## config.mk

```make
export PLATFORM = ihp-sg13g2
export DESIGN_NAME = alu_operand_sequencer
export DESIGN_NICKNAME = d
export VERILOG_FILES = /design/src/rtl/alu_pkg.sv /design/src/rtl/edge_detect.sv /design/src/rtl/alu_operand_sequencer.sv
export SDC_FILE = /design/constraint.sdc
export NUM_CORES = 1
export LEC_CHECK = 0
export BUFFER_PORTS_ARGS = -buffer_cell sg13g2_buf_2
export CAP_MARGIN = 20
export CORE_UTILIZATION = 52
export CTS_CLUSTER_SIZE = 4
export DETAILED_ROUTE_END_ITERATION = 8
export GPL_TIMING_DRIVEN = 0
export PLACE_DENSITY = 0.85
export RECOVER_POWER = 50
export SYNTH_ARGS = -nofsm -noshare
export SYNTH_HDL_FRONTEND = slang
export SYNTH_SLANG_ARGS = --single-unit
```

## constraint.sdc

```tcl
create_clock -name clk -period 1.2 [get_ports clk]
set_input_delay 0.06 -clock clk [delete_from_list [all_inputs] [get_ports clk]]
set_output_delay 0.06 -clock clk [all_outputs]
set_load 0.02 [all_outputs]
```

## src/rtl/alu_pkg.sv

```systemverilog
// Shared op codes and sequencer state encoding for the lab-board ALU.
// Imported by the operand sequencer and the ALU itself.
package alu_pkg;

  localparam logic [3:0] OP_AND = 4'd0;
  localparam logic [3:0] OP_OR  = 4'd1;
  localparam logic [3:0] OP_XOR = 4'd2;
  localparam logic [3:0] OP_ADD = 4'd4;
  localparam logic [3:0] OP_SUB = 4'd5;

  typedef enum logic [2:0] {
    S_A    = 3'd0,
    S_B    = 3'd1,
    S_OP   = 3'd2,
    S_EXEC = 3'd3,
    S_SHOW = 3'd4
  } seq_state_e;

  function automatic logic is_legal_op(
    input logic [3:0] op
  );
    case (op)
      OP_AND, OP_OR, OP_XOR,
      OP_ADD, OP_SUB: return 1'b1;
      default:        return 1'b0;
    endcase
  endfunction

endpackage

```

## src/rtl/edge_detect.sv

```systemverilog
// Single-bit rising-edge pulse generator.
// A level held high yields one pulse.
module edge_detect (
  input  logic clk,
  input  logic rst_n,
  input  logic d,
  output logic pulse
);

  logic prev_q;

  always_ff @(posedge clk or negedge rst_n) begin
    if (!rst_n) prev_q <= 1'b0;
    else        prev_q <= d;
  end

  assign pulse = d & ~prev_q;

endmodule

```

## src/rtl/alu_operand_sequencer.sv

```systemverilog
// Collects A, B and op code from switches, drives the ALU,
// and latches result/flags for display.
module alu_operand_sequencer
  import alu_pkg::*;
#(
  parameter int N     = 3,
  parameter int CNT_W = 8
) (
  input  logic             clk,
  input  logic             rst_n,
  input  logic [N-1:0]     sw,
  input  logic [3:0]       op_sw,
  input  logic             btn_next,
  input  logic             btn_clear,
  output logic [N-1:0]     alu_a,
  output logic [N-1:0]     alu_b,
  output logic [3:0]       alu_ctrl,
  input  logic [N-1:0]     alu_result,
  input  logic             alu_n,
  input  logic             alu_z,
  input  logic             alu_c,
  input  logic             alu_v,
  output logic [N-1:0]     res_q,
  output logic [3:0]       flags_q,
  output logic [N-1:0]     disp_value,
  output logic [2:0]       state_q,
  output logic             valid,
  output logic             op_err,
  output logic             done,
  output logic [CNT_W-1:0] op_count
);

  seq_state_e   st_q;
  logic [N-1:0] a_q;
  logic [N-1:0] b_q;
  logic [3:0]   op_q;
  logic         next_evt;

  edge_detect u_next (
    .clk   (clk),
    .rst_n (rst_n),
    .d     (btn_next),
    .pulse (next_evt)
  );

  always_ff @(posedge clk or negedge rst_n) begin
    if (!rst_n) begin
      st_q     <= S_A;
      a_q      <= '0;
      b_q      <= '0;
      op_q     <= '0;
      res_q    <= '0;
      flags_q  <= '0;
      valid    <= 1'b0;
      op_err   <= 1'b0;
      done     <= 1'b0;
      op_count <= '0;
    end else begin
      done <= 1'b0;
      if (btn_clear) begin
        st_q    <= S_A;
        a_q     <= '0;
        b_q     <= '0;
        op_q    <= '0;
        res_q   <= '0;
        flags_q <= '0;
        valid   <= 1'b0;
        op_err  <= 1'b0;
      end else begin
        unique case (st_q)
          S_A: if (next_evt) begin
            a_q  <= sw;
            st_q <= S_B;
          end
          S_B: if (next_evt) begin
            b_q  <= sw;
            st_q <= S_OP;
          end
          S_OP: if (next_evt) begin
            op_q <= op_sw;
            if (is_legal_op(op_sw)) begin
              st_q <= S_EXEC;
            end else begin
              op_err <= 1'b1;
              valid  <= 1'b0;
              st_q   <= S_SHOW;
            end
          end
          // operands have been stable on the ALU for this whole cycle
          S_EXEC: begin
            res_q    <= alu_result;
            flags_q  <= {alu_n, alu_z, alu_c, alu_v};
            valid    <= 1'b1;
            op_err   <= 1'b0;
            done     <= 1'b1;
            op_count <= op_count + CNT_W'(1);
            st_q     <= S_SHOW;
          end
          S_SHOW: if (next_evt) begin
            valid <= 1'b0;
            st_q  <= S_A;
          end
          default: st_q <= S_A;
        endcase
      end
    end
  end

  assign alu_a    = a_q;
  assign alu_b    = b_q;
  assign alu_ctrl = op_q;
  assign state_q  = st_q;

  always_comb begin
    disp_value = '0;
    unique case (st_q)
      S_A, S_B:       disp_value = sw;
      S_OP:           disp_value = a_q;
      S_EXEC, S_SHOW: disp_value = op_err ? '0 : res_q;
      default:        disp_value = '0;
    endcase
  end

endmodule

```

## ihp-sg13g2_excerpts/config.mk

```make
# From ihp-sg13g2/config.mk (excerpt)
# A value set with ?= is a default, which the design's own settings replace.
export DONT_USE_CELLS += \
sg13g2_lgcp_1 \
sg13g2_sighold \
sg13g2_slgcp_1 \
sg13g2_dfrbp_2
export IO_PLACER_V ?= Metal2
export IO_PLACER_H ?= Metal3
export CORE_MARGIN ?= 17.5
export PLACE_DENSITY ?= 0.65
export MIN_ROUTING_LAYER    ?= Metal2
export MAX_ROUTING_LAYER    ?= Metal5
```

## ihp-sg13g2_excerpts/tech.lef

```lef
# From ihp-sg13g2/lef/sg13g2_tech.lef (excerpt)
LAYER Metal1
  TYPE ROUTING ;
  DIRECTION HORIZONTAL ;
  PITCH 0.42 ;
  WIDTH 0.16 ;
END Metal1
LAYER Metal2
  TYPE ROUTING ;
  DIRECTION VERTICAL ;
  PITCH 0.48 ;
  WIDTH 0.20 ;
END Metal2
LAYER Metal3
  TYPE ROUTING ;
  DIRECTION HORIZONTAL ;
  PITCH 0.42 ;
  WIDTH 0.20 ;
END Metal3
LAYER Metal4
  TYPE ROUTING ;
  DIRECTION VERTICAL ;
  PITCH 0.48 ;
  WIDTH 0.20 ;
END Metal4
LAYER Metal5
  TYPE ROUTING ;
  DIRECTION HORIZONTAL ;
  PITCH 0.42 ;
  WIDTH 0.20 ;
END Metal5
# From ihp-sg13g2/lef/sg13g2_stdcell.lef (excerpt)
SITE CoreSite
  CLASS CORE ;
  SIZE 0.48 BY 3.78 ;
END CoreSite
```

## ihp-sg13g2_excerpts/setRC.tcl

```tcl
# From ihp-sg13g2/setRC.tcl (excerpt)
# kohm/um and pF/um, for estimates until the routed wires are extracted.
set_layer_rc -layer Metal2 -resistance 2.53519E-03 -capacitance 1.69121E-04
set_layer_rc -layer Metal3 -resistance 1.54329E-03 -capacitance 1.82832E-04
set_layer_rc -layer Metal4 -resistance 6.31424E-04 -capacitance 1.66454E-04
set_layer_rc -layer Metal5 -resistance 6.84051E-04 -capacitance 8.57431E-05
set_wire_rc -signal -resistance 2.07259E-03 -capacitance 1.73072E-04
set_wire_rc -clock -resistance 2.48603E-03 -capacitance 1.44812E-04
```

## ihp-sg13g2_excerpts/cells.lib

```liberty
/* An excerpt, not the whole library; the values are those that the flow read. Cells: for some kinds
   of gate, the type with the most total area after synthesis of the first run. Some cells of the
   worst setup path after layout of the first run are included. Some of that path's arcs have their
   delay table, with only the index points near the path's slews and loads. The other tables are
   samples, cut to their first index points. Everything else is left out. */
/* ihp-sg13g2/lib/sg13g2_stdcell_typ_1p20V_25C.lib */
library (sg13g2_stdcell_typ_1p20V_25C) {
  delay_model : table_lookup;
  capacitive_load_unit (1,pf);
  leakage_power_unit : "1pW";
  time_unit : "1ns";
  voltage_unit : "1V";
  nom_temperature : 25;
  nom_voltage : 1.2;
  operating_conditions (sg13g2_stdcell_typ_1p20V_25C) {
    process : 1;
    temperature : 25;
    voltage : 1.2;
  }
  lu_table_template (TIMING_DELAY_7x7ds1) {
    variable_1 : input_net_transition;
    variable_2 : total_output_net_capacitance;
  }
  power_lut_template (passive_POWER_7x1ds1) {
    variable_1 : input_transition_time;
  }
  cell (sg13g2_a21oi_1) {
    area : 9.072;
    cell_leakage_power : 114.477;
    pin (Y) {
      direction : "output";
      function : "!((A1*A2)+B1)";
    }
    pin (A1) {
      direction : "input";
      capacitance : 0.00301392;
      rise_capacitance : 0.00298592;
      fall_capacitance : 0.00304192;
    }
    pin (A2) {
      direction : "input";
      capacitance : 0.00304949;
      rise_capacitance : 0.00309582;
      fall_capacitance : 0.00300316;
    }
    pin (B1) {
      direction : "input";
      capacitance : 0.00287829;
      rise_capacitance : 0.0029488;
      fall_capacitance : 0.00280779;
    }
  }
  cell (sg13g2_and3_1) {
    area : 12.7008;
    pin (X) {
      direction : "output";
      function : "(A*B*C)";
      timing () {
        related_pin : "A";
        timing_sense : positive_unate;
        timing_type : combinational;
        cell_rise (TIMING_DELAY_7x7ds1) {
          index_1 ("0.0186, 0.0966");
          index_2 ("0.001, 0.0234");
          values ( \
            "0.0899004, 0.165508", \
            "0.1217, 0.197818" \
          );
        }
      }
    }
    pin (A) {
      direction : "input";
      capacitance : 0.00253572;
      rise_capacitance : 0.0025286;
      fall_capacitance : 0.00254283;
    }
    pin (B) {
      direction : "input";
      capacitance : 0.00251441;
      rise_capacitance : 0.00255653;
      fall_capacitance : 0.00247229;
    }
    pin (C) {
      direction : "input";
      capacitance : 0.00252248;
      rise_capacitance : 0.00257661;
      fall_capacitance : 0.00246835;
    }
  }
  cell (sg13g2_buf_16) {
    area : 45.36;
    cell_leakage_power : 1385.39;
    pin (X) {
      direction : "output";
      function : "A";
      timing () {
        related_pin : "A";
        timing_sense : positive_unate;
        timing_type : combinational;
        cell_fall (TIMING_DELAY_7x7ds1) {
          index_1 ("0.0186, 0.0966");
          index_2 ("0.001, 0.3744");
          values ( \
            "0.0631229, 0.12956", \
            "0.100157, 0.167888" \
          );
        }
      }
    }
    pin (A) {
      direction : "input";
      capacitance : 0.0170499;
      rise_capacitance : 0.0173358;
      fall_capacitance : 0.016764;
    }
  }
  cell (sg13g2_buf_2) {
    area : 9.072;
    pin (X) {
      direction : "output";
      function : "A";
      timing () {
        related_pin : "A";
        timing_sense : positive_unate;
        timing_type : combinational;
        cell_rise (TIMING_DELAY_7x7ds1) {
          index_1 ("0.0186, 0.0966, 0.174");
          index_2 ("0.001, 0.0468, 0.078");
          values ( \
            "0.0560683, 0.126202, 0.169967", \
            "0.0935084, 0.164723, 0.20844", \
            "0.117733, 0.190429, 0.234213" \
          );
        }
      }
    }
    pin (A) {
      direction : "input";
      capacitance : 0.00261926;
      rise_capacitance : 0.002663;
      fall_capacitance : 0.00257552;
    }
  }
  cell (sg13g2_dfrbpq_1) {
    area : 48.9888;
    cell_leakage_power : 510.516;
    pin (Q) {
      direction : "output";
      function : "IQ";
    }
    pin (CLK) {
      direction : "input";
      capacitance : 0.00276968;
      rise_capacitance : 0.00296935;
      fall_capacitance : 0.00253673;
      internal_power () {
        rise_power (passive_POWER_7x1ds1) {
          index_1 ("0.0186, 0.0966");
          values ( \
            "0.0110468, 0.0106605" \
          );
        }
      }
    }
    pin (D) {
      direction : "input";
      capacitance : 0.00141962;
      rise_capacitance : 0.00140953;
      fall_capacitance : 0.00142972;
    }
    pin (RESET_B) {
      direction : "input";
      capacitance : 0.00508666;
      rise_capacitance : 0.00509659;
      fall_capacitance : 0.00507838;
    }
    ff (IQ,IQN) {
      clear : "RESET_B'";
      clocked_on : "CLK";
      next_state : "D";
    }
  }
  cell (sg13g2_dfrbpq_2) {
    area : 50.8032;
    pin (Q) {
      direction : "output";
      function : "IQ";
      timing () {
        related_pin : "CLK";
        timing_sense : non_unate;
        timing_type : rising_edge;
        cell_fall (TIMING_DELAY_7x7ds1) {
          index_1 ("0.0186, 0.0966");
          index_2 ("0.001, 0.0468, 0.078");
          values ( \
            "0.166796, 0.229169, 0.264228", \
            "0.204373, 0.266674, 0.301771" \
          );
        }
      }
    }
    pin (CLK) {
      direction : "input";
      capacitance : 0.00277906;
      rise_capacitance : 0.00297907;
      fall_capacitance : 0.00254571;
    }
    pin (D) {
      direction : "input";
      capacitance : 0.00142328;
      rise_capacitance : 0.00141333;
      fall_capacitance : 0.00143324;
    }
    pin (RESET_B) {
      direction : "input";
      capacitance : 0.00513072;
      rise_capacitance : 0.00514108;
      fall_capacitance : 0.00512209;
    }
    ff (IQ,IQN) {
      clear : "RESET_B'";
      clocked_on : "CLK";
      next_state : "D";
    }
  }
  cell (sg13g2_inv_8) {
    area : 18.144;
    pin (Y) {
      direction : "output";
      function : "!(A)";
      timing () {
        related_pin : "A";
        timing_sense : negative_unate;
        timing_type : combinational;
        cell_rise (TIMING_DELAY_7x7ds1) {
          index_1 ("0.0186, 0.0966");
          index_2 ("0.001, 0.1872");
          values ( \
            "0.0163317, 0.0846279", \
            "0.0300496, 0.127015" \
          );
        }
      }
    }
    pin (A) {
      direction : "input";
      capacitance : 0.0224507;
      rise_capacitance : 0.0228521;
      fall_capacitance : 0.0220493;
    }
  }
  cell (sg13g2_nand2_1) {
    area : 7.2576;
    cell_leakage_power : 81.2456;
    pin (Y) {
      direction : "output";
      function : "!(A*B)";
    }
    pin (A) {
      direction : "input";
      capacitance : 0.00288593;
      rise_capacitance : 0.00292764;
      fall_capacitance : 0.00284422;
    }
    pin (B) {
      direction : "input";
      capacitance : 0.00297812;
      rise_capacitance : 0.00309603;
      fall_capacitance : 0.0028602;
    }
  }
  cell (sg13g2_o21ai_1) {
    area : 9.072;
    pin (Y) {
      direction : "output";
      function : "!((A1+A2)*B1)";
      timing () {
        related_pin : "A2";
        timing_sense : negative_unate;
        timing_type : combinational;
        cell_rise (TIMING_DELAY_7x7ds1) {
          index_1 ("0.0186, 0.0966");
          index_2 ("0.001, 0.0234");
          values ( \
            "0.0584838, 0.216364", \
            "0.0878974, 0.251992" \
          );
        }
      }
    }
    pin (A1) {
      direction : "input";
      capacitance : 0.00337155;
      rise_capacitance : 0.00346418;
      fall_capacitance : 0.00327892;
    }
    pin (A2) {
      direction : "input";
      capacitance : 0.0033406;
      rise_capacitance : 0.00352754;
      fall_capacitance : 0.00315366;
    }
    pin (B1) {
      direction : "input";
      capacitance : 0.00320963;
      rise_capacitance : 0.00329962;
      fall_capacitance : 0.00311964;
    }
  }
}
```

# Word level (Yosys, flattened, before mapping)
# Cells that the tools add are included.
totals:
  output_inout_bits: 34
  regBits: 32
  elab_cells: 83
  inputBits: 18
classes:
  n_reduce_logical: 19
  bitwise: 3
  n_eq_ne: 13
  add_sub_neg: 1
  n_mux: 36
op_table:
  columns: ["op", "n"]
  rows:
  - ["3-bit two-way mux", 14]
  - ["4-bit two-way mux", 5]
  - ["3-bit != test, second input constant", 5]
  - ["3-bit one-hot mux with 5 select lines", 1]
  - ["1-bit two-way mux", 13]
  - ["2-bit nonzero test", 5]
  - ["3-bit one-hot mux with 3 select lines", 1]
  - ["8-bit by 1-bit adder with 8-bit output, second input constant", 1]
  - ["4-bit by 3-bit equality test with 1-bit output, second input constant", 2]
  - ["2-bit AND reduction", 4]
  - ["4-bit AND reduction", 2]
  - ["3-bit by 2-bit equality test with 1-bit output, second input constant", 2]
  - ["5-bit OR reduction", 1]
  - ["4-bit by 1-bit equality test with 1-bit output, second input constant", 1]
  - ["4-bit by 2-bit equality test with 1-bit output, second input constant", 1]
  - ["4-bit zero test", 1]
  - ["4-bit nonzero test", 1]
  - ["2-bit OR reduction", 2]
  - ["3-bit by 1-bit equality test with 1-bit output, second input constant", 1]
  - ["3-bit equality test, second input constant", 1]
  - ["3-bit zero test", 1]
  - ["1-bit one-hot mux with 3 select lines", 1]
  - ["3-bit AND reduction", 1]
  - ["3-bit nonzero test", 1]
  - ["3 further kinds", 4]

# Depth between registers and ports, before layout
# Gate-level depths: netlist of the first run.
logic_depth:
  depth_word: 10
  depth_mapped: 6

# Cells and area by module
# A second synthesis of the first run with hierarchy kept.
hier_totals:
  hier_cells: 150
  area_unflattened_um2: 2781.2
by_module_without_submodules:
  columns: ["mod", "instances", "cells_each", "seq_area_each_um2", "area_per_inst_um2"]
  rows:
  - ["alu_operand_sequencer", 1, 148, 1518.7, 2719.6]
  - ["edge_detect", 1, 2, 49.0, 61.7]

# Worst setup path after synthesis of the first run
# OpenSTA, ideal clock, no wires.
synth_path:
  kind: "register to register"
  startpoint: "register st_q[1] (netlist: state_q[1])"
  endpoint: "register op_count[7]"
  slack_ns: 0.165
  required_ns: 1.076
  period_less_slack_ns: 1.035
  n_path_buf: 1
  setup_time_ns: 0.124
  arrival_ns: 0.911
  path_stages_with_launch: 6
  cell_sequence: "dfrbpq_1 > buf_16 > nand3b_1 > nor3_2 > nand4_1 > xnor2_1"
synth_via:
  elab_chain_len: 2
synth_rtl:
  columns: ["element", "line", "rtl"]
  rows:
  - ["start, declared", "alu_operand_sequencer.sv:33", "seq_state_e st_q;"]
  - ["start signal, assigned", "alu_operand_sequencer.sv:48", "st_q <= S_A;"]
  - ["start signal, assigned", "alu_operand_sequencer.sv:61", "st_q <= S_A;"]
  - ["start signal, assigned", "alu_operand_sequencer.sv:73", "st_q <= S_B;"]
  - ["3-bit by 2-bit equality test with 1-bit output", "alu_operand_sequencer.sv:70", "unique case (st_q)"]
  - ["2-bit AND reduction (no line)", null, null]
  - ["end signal, assigned", "alu_operand_sequencer.sv:96", "op_count <= op_count + CNT_W'(1);"]
  - ["end, declared", "alu_operand_sequencer.sv:30", "output logic [CNT_W-1:0] op_count"]
# Every way passes these cells.
# A chain may end at the register's enable or synchronous reset.

# Worst setup path after layout of the first run
layout_path:
  startpoint: "register st_q[1] (netlist: state_q[1])"
  endpoint: "output disp_value[0]"
layout_via:
  elab_chain_len: 3
  word_cells_on_any_way: 8
  cone_classes: "4 x eq/ne; 1 x mux; 3 x reduce/logical"
layout_rtl:
  columns: ["element", "line", "rtl"]
  rows:
  - ["3-bit by 2-bit equality test with 1-bit output (tied with other cells)", "alu_operand_sequencer.sv:116", "unique case (st_q)"]
  - ["2-bit OR reduction", "alu_operand_sequencer.sv:116", null]
  - ["3-bit one-hot mux with 3 select lines *", "alu_operand_sequencer.sv:116", null]
  - ["end, declared", "alu_operand_sequencer.sv:25", "output logic [N-1:0] disp_value,"]
# Mark *: on every way between the ends. The rest lies on a longest branch, timed or not.

# The excerpt's cells in the synthesized netlist of the first run
synth_cell_usage:
  columns: ["lib_cell", "n", "total_area_um2"]
  rows:
  - ["dfrbpq_1", 32, 1567.6]
  - ["nand2_1", 23, 166.9]
  - ["a21oi_1", 16, 145.2]
  - ["buf_16", 3, 136.1]
  - ["o21ai_1", 10, 90.7]
  - ["buf_2", 3, 27.2]
  - ["and3_1", 1, 12.7]
  - ["types not in the excerpt (19)", 66, 711.1]
  - ["total", 154, 2857.6]

# Worst setup path after layout of the first run, arc by arc
# With extracted wires. A load is pins plus wire; the timer also models wire resistance, so a delay can differ from the table's value at that load.
layout_path_start:
  kind: "register to output"
  launch_clk_at_ns: 0.2148
layout_arcs:
  columns: ["lib_cell", "pins", "edge_in_out", "input_wire_delay_ns", "input_transition_ns", "load_pF", "arc_delay_ns", "t_out_ns"]
  rows:
  - ["dfrbpq_2", "CLK->Q", "rise->fall", 0.0000, 0.0360, 0.0268, 0.2101, 0.4249]
  - ["buf_16", "A->X", "fall->fall", 0.0004, 0.0536, 0.0267, 0.0843, 0.5096]
  - ["buf_16", "A->X", "fall->fall", 0.0005, 0.0221, 0.0459, 0.0725, 0.5826]
  - ["inv_8", "A->Y", "fall->rise", 0.0012, 0.0242, 0.0056, 0.0190, 0.6029]
  - ["and3_1", "A->X", "rise->rise", 0.0000, 0.0119, 0.0037, 0.0963, 0.6992]
  - ["o21ai_1", "A1->Y", "rise->fall", 0.0000, 0.0342, 0.0131, 0.1040, 0.8033]
  - ["o21ai_1", "A2->Y", "fall->rise", 0.0001, 0.0930, 0.0085, 0.1412, 0.9446]
  - ["buf_2", "A->X", "rise->rise", 0.0002, 0.1223, 0.0225, 0.1350, 1.0798]
layout_capture:
  arrival_ns: 1.0801
  required_ns: 1.1400
  slack_ns: 0.0599

==> results of run 1 <==
-- where the power goes --
part | switching (mW) | total [mW] | internal, mW
sequential | 0.0146 | 1.49 | 1.47
clock | 0.224 | 0.498 | 0.273
combinational | 0.0975 | 0.174 | 0.0762
total | 0.337 | 2.16 | 1.82
-- placed cells by master (no fill, tap or decap), types with 4 or more instances in the layout --
cell and instances:
a21oi_1 16, buf_1 41, buf_2 30, buf_4 10, dfrbpq_1 29, inv_1 6, mux2_1 4, nand2_1 23
nand2b_1 7, nand3_1 5, nand4_1 5, nor2_1 5, nor2b_1 5, o21ai_1 10, xnor2_1 5, xor2_1 4
-- cell families after synthesis --
kind of cell	synth area share, %
multiplexers	2.540
XOR/XNOR	4.572
flip-flops	54.86
AO/OA/AOI/OAI	10.35
buffers and inverters	8.254
AND/OR/NAND/NOR	19.43
-- layer usage --
metal	up-vias	GRT usage [%]	share of wire, %	wire length, um
Metal3	33	9.180	39	2296
Metal5	-	0	0	0
Metal2	596	20.46	59	3465
Metal4	0	0	2.3	135
Metal1	706	-	-	-
-- flip-flops by register name, summed over array words and instances, names as in the netlist --
register,flops
valid,1
state_q,3
flags_q,4
res_q,3
u_next.prev_q,1
alu_a,3
alu_b,3
op_err,1
alu_ctrl,4
op_count,8
done,1
-- stage by stage --
step,cells,setup WS (ps),TNS (ps)
CTS,228,0.2344,0
detailed placement,216,-180.2,-902.0
floorplan,154,164.8,0
finish,233,59.93,0
global placement,204,134.7,0
global route,233,-42.83,-42.83
-- final cells by class --
type	instances	area [sq um]
timing repair buffer	73	707.6
clock buffer	9	130.6
inverter	8	68.95
buffer	6	92.53
sequential	32	1573
fill	264	1635
multi-input combinational	105	1067
-- final timing paths --
path / cells past startpoint / slack, ps / end / start
worst min-delay path: 3 / 10 / res_q[2]$_DFFE_PN0P_ / alu_result[2]
max in group asynchronous: 4 / 470 / op_count[1]$_DFFE_PN0P_ / rst_n
worst max-delay path: 7 / 60 / disp_value[0] / state_q[1]$_DFFE_PN0P_
worst min register to register: 1 / 280 / op_count[7]$_DFFE_PN0P_ / op_count[7]$_DFFE_PN0P_
worst max register to register: 6 / 100 / op_count[7]$_DFFE_PN0P_ / state_q[1]$_DFFE_PN0P_
min in group asynchronous: 2 / 170 / res_q[0]$_DFFE_PN0P_ / rst_n
-- worst max-delay path: cells and delay by family (launching register included) --
family,cells,cell delay (ps)
buffers and inverters,4,310
AND/OR/NAND/NOR,1,100
flip-flops,1,210
AO/OA/AOI/OAI,2,240
-- timing repair --
| action | 4_1_cts | 5_1_grt |
|---|---|---|
| endpoints found under the setup margin | 15 | 5 |
| pin swaps | 2 | 4 |
| hold endpoints to repair | 1 | 1 |
| gates resized for setup | 20 | 9 |
| setup buffers | 4 | 6 |
| hold buffers | 1 | 1 |
==> summary.txt, run 1 <==
# diodes = 0
Reg clk slew, reported paths = 40 ps
Die Height = 109.1 um
max frequency = 877.1 MHz
Avg WL per Cell = 25.31 um
pins over their fanout limit = 0
Peak VDD IR = 4.548 mV
max_cap viols = 0
Mapped Cells = 154
post-route cell area = 3640 sq um
crit-path max cell delay = 210 ps
Crit path required time = 1140 ps
critical path peak fanout = 6
nets = 253
Unique masters post-synth = 26
Slew Viols, Final = 0
Yosys reg bits = 32
Max Clock Skew = 2.700 ps
final core utilization = 69.01%
Clock Latency Late Sink = 220 ps
ANT nets after route = 0
clock tree sinks = 32
global route overflow = 0
Rel. slew slack = 90.17%
DR vias = 1,335
first-pass GRT wire length = 9.028 mm
Post-Syn Area = 2858 sq um
DRT iter0 DRCs = 123
final setup fails = 0
HP Class = input pin to flop
Initial Util = 54.18%
Tcrit/Tclk final = 95.01%
RSZ-0062 raised after global routing = yes
hpwl dp = 4.640 mm
min Tclk post-route = 1140 ps
Worst Setup End Kind = output pin
CP cell instances = buf_16 -> buf_16 -> inv_8 -> and3_1 -> o21ai_1 -> o21ai_1 -> buf_2
io pins = 52
die area = 11,910 sq um
Vias/cell = 5.730
core area = 5274 sq um
placer's final routability congestion estimate = 0.5413
Synth top area share = 54.86%
Fin. Hold Viols = 0
PortBufs = 50
top cell type by total area after synthesis = dfrbpq_1
CTS root buf = buf_4
H-tree lvl count = 3
CTS Buf Count = 9
share of layout cells above drive strength 1 = 24.03%
CTS tree = done
row cnt = 19
number of global-route vias before repair = 1,303
worst setup path class = flop to output pin
drt drc = 0
Tot GR Track Use = 7.018%
number of tapcells = 0
Static Leak = 125.3 nW
Max Root-Sink Buffers = 2
Tightest Pin Transition = 246.6 ps
Yosys warning total = 1
Area Overhead vs Synth = 27.37%
drt pass-1 iters = 4
largest net degree at the start of global routing = 9
most frequent cells after synthesis = dfrbpq_1, nand2_1, a21oi_1
status = completed
placed cell area = 3398 sq um
leading post-synthesis cells by cell area = dfrbpq_1, nand2_1, a21oi_1
Synth Flop Type = dfrbpq_1
Total Power = 2.159 mW
critical path's slowest cell = dfrbpq_2
antenna violations before repair = 0
Startpoint Class = flop
Critical Path AT = 1080 ps
final WL = 5.898 mm
most frequent cell after synthesis = dfrbpq_1
synthesized area per cell = 18.56 sq um
post-synth net total = 172
hold_ws = 13.75 ps
pwr/cell area = 593.1 nW/um^2
Chip Width = 109.1 um
sequential-to-total area share from yosys stat = 54.86%
No activity file was read; power rests on OpenSTA's default activity.
==> run 2: changes to the inputs <==
--- a/config.mk
+++ b/config.mk
@@ -9,2 +9,3 @@
 export CAP_MARGIN = 20
+export CORE_MARGIN = 18
 export CORE_UTILIZATION = 52
==> constraint.sdc (replaced) <==
create_clock -name clk -period 1.2 [get_ports clk]
set_input_delay 0.12 -clock clk [delete_from_list [all_inputs] [get_ports clk]]
set_output_delay 0.12 -clock clk [all_outputs]
set_load 0.02 [all_outputs]
==> run 2 against run 1 <==
Effect of this change: clock skew increased by 2.5 ps; worst hold slack gained 54 ps; core utilization rose by 0.58 points; global-route usage is 0.12 points higher; register-to-register slack about the same; clock power up 2%; critical path depth is the same; fmax down 3.0%.
==> summary.txt, run 2 (synthesis results as in run 1) <==
number of global-route vias before repair = 1,388 (+6.5%)
DRT iter0 DRCs = 80 (-35%)
nets = 259 (+2.4%)
CTS Buf Count = 9 (unchanged)
Max Clock Skew = 5.247 ps (+2.547 ps)
critical path peak fanout = 4 (-2)
Tcrit/Tclk final = 97.99% (+3.0 points)
Total Power = 2.163 mW (+0.22%)
Final Non-Filler Cells = 239 (+2.6%)
Vias/cell = 5.728 (about the same)
ANT nets after route = 0 (unchanged)
HP Class = input pin to flop
drt pass-1 iters = 4 (unchanged)
Switching Share = 15.94% (+0.35 points)
WL Metal2 = 3.288 mm (-5.1%)
CTS root buf = buf_4
# diodes = 0 (unchanged)
max frequency = 850.5 MHz (-3.0%)
Die Height = 110.1 um (+0.92%)
PortBufs = 50 (unchanged)
hpwl dp = 4.590 mm (-1.1%)
hold_ws = 68.23 ps (+54.47 ps)
Placed Cells = 216 (unchanged)
Max Root-Sink Buffers = 2 (unchanged)
largest net degree at the start of global routing = 9 (unchanged)
largest register by flop count = op_count
drt drc = 0 (unchanged)
Fin. Hold Viols = 0 (unchanged)
share of layout cells above drive strength 1 = 26.78% (+2.7 points)
min Tclk post-route = 1176 ps (+35.77 ps)
die area = 12,130 sq um (+1.8%)
Crit path required time = 1080 ps (-60 ps)
pins over their fanout limit = 0 (unchanged)
most frequent cells in the layout = buf_1, buf_2, dfrbpq_1
number of tapcells = 0 (unchanged)
clock tree sinks = 32 (unchanged)
core area = 5274 sq um (unchanged)
max reg flops = 8 (unchanged)
combinational fraction of design power = 7.9% (-0.2 points)
Clock Power Share = 23.5% (+0.4 points)
final WL = 6.025 mm (+2.2%)
Final WS setup = 24.16 ps (-35.77 ps)
Metal3 WL = 2.551 mm (+11%)
worst setup path class = flop to output pin
Clock Latency Late Sink = 220 ps (about the same)
Chip Width = 110.1 um (+0.92%)
global route overflow = 0 (unchanged)
first-pass GRT wire length = 9.129 mm (+1.1%)
Layout fillers = 262 (-0.76%)
Metal4 WL = 186 um (+38%)
Reg clk slew, reported paths = 40 ps (about the same)
H-tree lvl count = 3 (unchanged)
Initial Util = 54.18% (unchanged)
Sequential Power Share = 68.7% (-0.2 points)
uppermost layer routed = Metal4
Startpoint Class = flop
final setup fails = 0 (unchanged)
status = completed
Rel. slew slack = 89.90% (-0.27 points)
commonest non-fill, non-tap cell in the layout = buf_1
Final TNS setup = 0 ps (unchanged)
Peak VDD IR = 9.501 mV (+110%)
Tot GR Track Use = 7.134% (+0.12 points)
RSZ-0062 raised after global routing = yes
pwr/cell area = 589.4 nW/um^2 (-0.62%)
Worst Setup End Kind = output pin
Critical Path AT = 1060 ps (-20 ps)
Internal Power = 1.818 mW (-0.20%)
max_cap viols = 0 (unchanged)
Slew Viols, Final = 0 (unchanged)
Avg WL per Cell = 25.21 um (-0.41%)
antenna violations before repair = 0 (unchanged)
row cnt = 19 (unchanged)
Area Overhead vs Synth = 28.44%
area of the multi-input gates = 1067 sq um (unchanged)
placer's final routability congestion estimate = 0.5423 (+0.18%)
io pins = 52 (unchanged)
DR vias = 1,369 (+2.5%)
Tightest Pin Transition = 253.2 ps (+6.666 ps)
DP Worst Slack = -218.0 ps (-37.89 ps)
Static Leak = 122.3 nW (-2.4%)
net load switching power = 0.3448 mW (+2.5%)
CTS tree = done
FF+latch area = 1573 sq um (unchanged)
[run 2: final cells by class]
class                      count  share of cell area [%]
clock buffer                   9                   3.559
buffer                         6                   2.521
sequential                    32                   42.86
inverter                       8                   1.582
timing repair buffer          79                   20.42
multi-input combinational    105                   29.07
[run 2: through the flow]
stage | area [sq um] | utilization (%)
5_1_grt | 3671 | 69.59
3_5_place_dp | 3398 | 64.43
3_3_place_gp | 3311 | 62.78
4_1_cts | 3573 | 67.73
6_report | 3671 | 69.59
2_1_floorplan | 2858 | -
[run 2: power groups by stage]
stage | registers (mW) | clock network [mW] | logic (mW)
global route | 1.49 | 0.564 | 0.184
detailed placement | 1.50 | 0 | 0.164
finish | 1.49 | 0.508 | 0.170
global placement | 1.50 | 0 | 0.153
CTS | 1.49 | 0.518 | 0.164
floorplan | 1.51 | 0 | 0.0706
[run 2: repair_timing]
action,CTS,global route
gates cloned,0,0
hold endpoints to repair,1,0
pin swaps,3,4
hold buffers,1,0
setup endpoints to repair,14,3
setup buffers,6,11
resized for setup,20,5
[run 2: worst paths after layout]
check	startpoint	endpoint	slack, ps	depth (start not counted)
min in group asynchronous	rst_n	op_count[7]$_DFFE_PN0P_	260	2
setup reg to reg	state_q[1]$_DFFE_PN0P_	op_count[7]$_DFFE_PN0P_	90	7
hold reg to reg	op_count[7]$_DFFE_PN0P_	op_count[7]$_DFFE_PN0P_	280	1
max in group asynchronous	rst_n	alu_a[1]$_DFFE_PN0P_	650	3
setup / recovery	state_q[1]$_DFFE_PN0P_	disp_value[0]	20	7
hold / removal	alu_z	flags_q[2]$_DFFE_PN0P_	70	3
[run 2: metal layers]
metal   vias up  global-route usage [%]
Metal2      625                   19.31
Metal3       24                   10.41
Metal5        -                       0
Metal1      720                       -
Metal4        0                       0
[run 2: critical path, stage by stage, from the launching register on]
cell and delay, ps:
dfrbpq_2 210, buf_16 80, buf_16 70, inv_8 20, and3_1 110, o21ai_1 110, o21ai_1 110, buf_2 120
==> run 3: changes to the inputs <==
- SETUP_SLACK_MARGIN: not set -> 0.4
==> run 3 against run 2 <==
Effect of this change: the run now ends with negative setup slack unresolved; critical endpoint is now disp_value[2]; largest cell class unchanged; clock power rose by 17%; combinational power up 16%; critical path type unchanged; design area increased by 6.2%; flip-flop and latch count stayed put; clock-buffer cell count grew 7.
==> summary.txt, run 3 (synthesis results as in run 1) <==
hpwl dp = 4.880 mm (+6.3%)
Startpoint Class = flop
GR peak layer = Metal2
max reg flops = 8 (unchanged)
Final WS setup = -104.7 ps (-128.9 ps)
CTS Buf Count = 9 (unchanged)
Internal Power = 1.900 mW (+4.5%)
antenna violations before repair = 0 (unchanged)
drt pass-1 iters = 4 (unchanged)
Critical Path AT = 1180 ps (+120 ps)
DP Worst Slack = -107.7 ps (+110.3 ps)
Final Non-Filler Cells = 246 (+2.9%)
Placed Cells = 216 (unchanged)
global route overflow = 0 (unchanged)
most frequent cells in the layout = buf_2, buf_1, dfrbpq_1
Clock Latency Late Sink = 220 ps (about the same)
failing checks = negative setup slack
DR vias = 1,459 (+6.6%)
Switching Share = 16.53% (+0.59 points)
number of global-route vias before repair = 1,455 (+4.8%)
Vias/cell = 5.931 (+3.5%)
Initial Util = 54.18% (unchanged)
DRT iter0 DRCs = 148 (+85%)
Fin. Hold Viols = 0 (unchanged)
final WL = 6.824 mm (+13%)
Worst Setup End Kind = output pin
Layout fillers = 228 (-13%)
largest register by flop count = op_count
worst setup path class = flop to output pin
largest net degree at the start of global routing = 9 (unchanged)
CTS tree = done
post-route cell area = 3897 sq um (+6.2%)
combinational fraction of design power = 8.7% (+0.8 points)
Metal2 GRT Util = 21.67% (+2.4 points)
net load switching power = 0.3762 mW (+9.1%)
max frequency = 766.5 MHz (-9.9%)
Avg WL per Cell = 27.74 um (+10%)
Final TNS setup = -295.4 ps (-295.4 ps)
pins over their fanout limit = 0 (unchanged)
CTS root buf = buf_4
Tightest Pin Transition = 228.5 ps (-24.73 ps)
core area = 5274 sq um (unchanged)
die area = 12,130 sq um (unchanged)
final setup fails = 5 (+5)
io pins = 52 (unchanged)
placed cell area = 3453 sq um (+1.6%)
Die Height = 110.1 um (unchanged)
number of tapcells = 0 (unchanged)
Total Power = 2.277 mW (+5.2%)
PortBufs = 50 (unchanged)
Reg clk slew, reported paths = 40 ps (about the same)
Static Leak = 117.5 nW (-3.9%)
Area Overhead vs Synth = 36.38%
# diodes = 0 (unchanged)
Crit path required time = 1080 ps (about the same)
first-pass GRT wire length = 10.13 mm (+11%)
Metal4 Resource Use GR = 0% (unchanged)
Peak VDD IR = 5.268 mV (-45%)
max_cap viols = 0 (unchanged)
pwr/cell area = 584.2 nW/um^2 (-0.89%)
H-tree lvl count = 3 (unchanged)
Rel. slew slack = 90.89% (+0.99 points)
min Tclk post-route = 1305 ps (+128.9 ps)
nets = 259 (unchanged)
HP Class = input pin to flop
clock tree sinks = 32 (unchanged)
hold_ws = 73.78 ps (+5.553 ps)
grt Metal3 use = 11.15% (+0.74 points)
Slew Viols, Final = 0 (unchanged)
Tcrit/Tclk final = 108.7% (+11 points)
row cnt = 19 (unchanged)
final core utilization = 73.89% (+4.3 points)
status = finished with violations
ANT nets after route = 0 (unchanged)
Chip Width = 110.1 um (unchanged)
Max Clock Skew = 5.913 ps (+0.6664 ps)
Max Root-Sink Buffers = 2 (unchanged)
RSZ-0062 raised after global routing = yes
drt drc = 0 (unchanged)
critical path peak fanout = 6 (+2)
share of layout cells above drive strength 1 = 32.93% (+6.1 points)
Sequential Power Share = 65.2% (-3.5 points)
Clock Power Share = 26.1% (+2.6 points)
placer's final routability congestion estimate = 0.5708 (+5.3%)
Tot GR Track Use = 7.850% (+0.72 points)
-- run 3: path summary, 6_finish.rpt --
kind / from / to / slack [ps] / cells past startpoint
setup / recovery: state_q[2]$_DFFE_PN0P_ / disp_value[2] / -100 / 7
hold / removal: alu_result[1] / res_q[1]$_DFFE_PN0P_ / 70 / 3
setup reg to reg: state_q[2]$_DFFE_PN0P_ / op_count[1]$_DFFE_PN0P_ / -10 / 9
hold reg to reg: op_count[1]$_DFFE_PN0P_ / op_count[1]$_DFFE_PN0P_ / 290 / 1
max in group asynchronous: rst_n / alu_a[1]$_DFFE_PN0P_ / 510 / 4
min in group asynchronous: rst_n / res_q[1]$_DFFE_PN0P_ / 230 / 2
-- run 3: power by group through the flow --
stage               logic, mW  registers [mW]  clock network [mW]
finish                  0.197            1.49               0.594
global route            0.212            1.49               0.647
CTS                     0.181            1.49               0.607
detailed placement      0.170            1.50                   0
global placement        0.156            1.50                   0
floorplan              0.0755            1.51                   0
-- run 3: layout make-up --
| cell class | instances | area, sq um | area share, % |
|---|---|---|---|
| sequential | 32 | 1573 | 40.36 |
| multi-input combinational | 105 | 1107 | 28.40 |
| timing repair buffer | 76 | 771.1 | 19.79 |
| buffer | 9 | 206.8 | 5.307 |
| clock buffer | 16 | 181.4 | 4.655 |
| inverter | 8 | 58.06 | 1.490 |
-- run 3: what timing repair did --
item	in CTS	in global routing
pin swaps	9	12
gates resized for setup	20	12
setup buffers	9	4
endpoints found under the setup margin	34	42
endpoints found under the hold margin	0	1
hold buffers	0	1
-- run 3: critical path, stage by stage (launching register included) --
cell	delay (ps)
dfrbpq_2	210
buf_16	80
buf_16	60
buf_2	110
and3_1	140
o21ai_1	100
o21ai_1	130
buf_2	140
-- run 3: routing by layer --
metal,share of wire (%),wire (um)
Metal5,0.21,14
Metal2,57,3898
Metal4,3.4,234
Metal3,39,2677
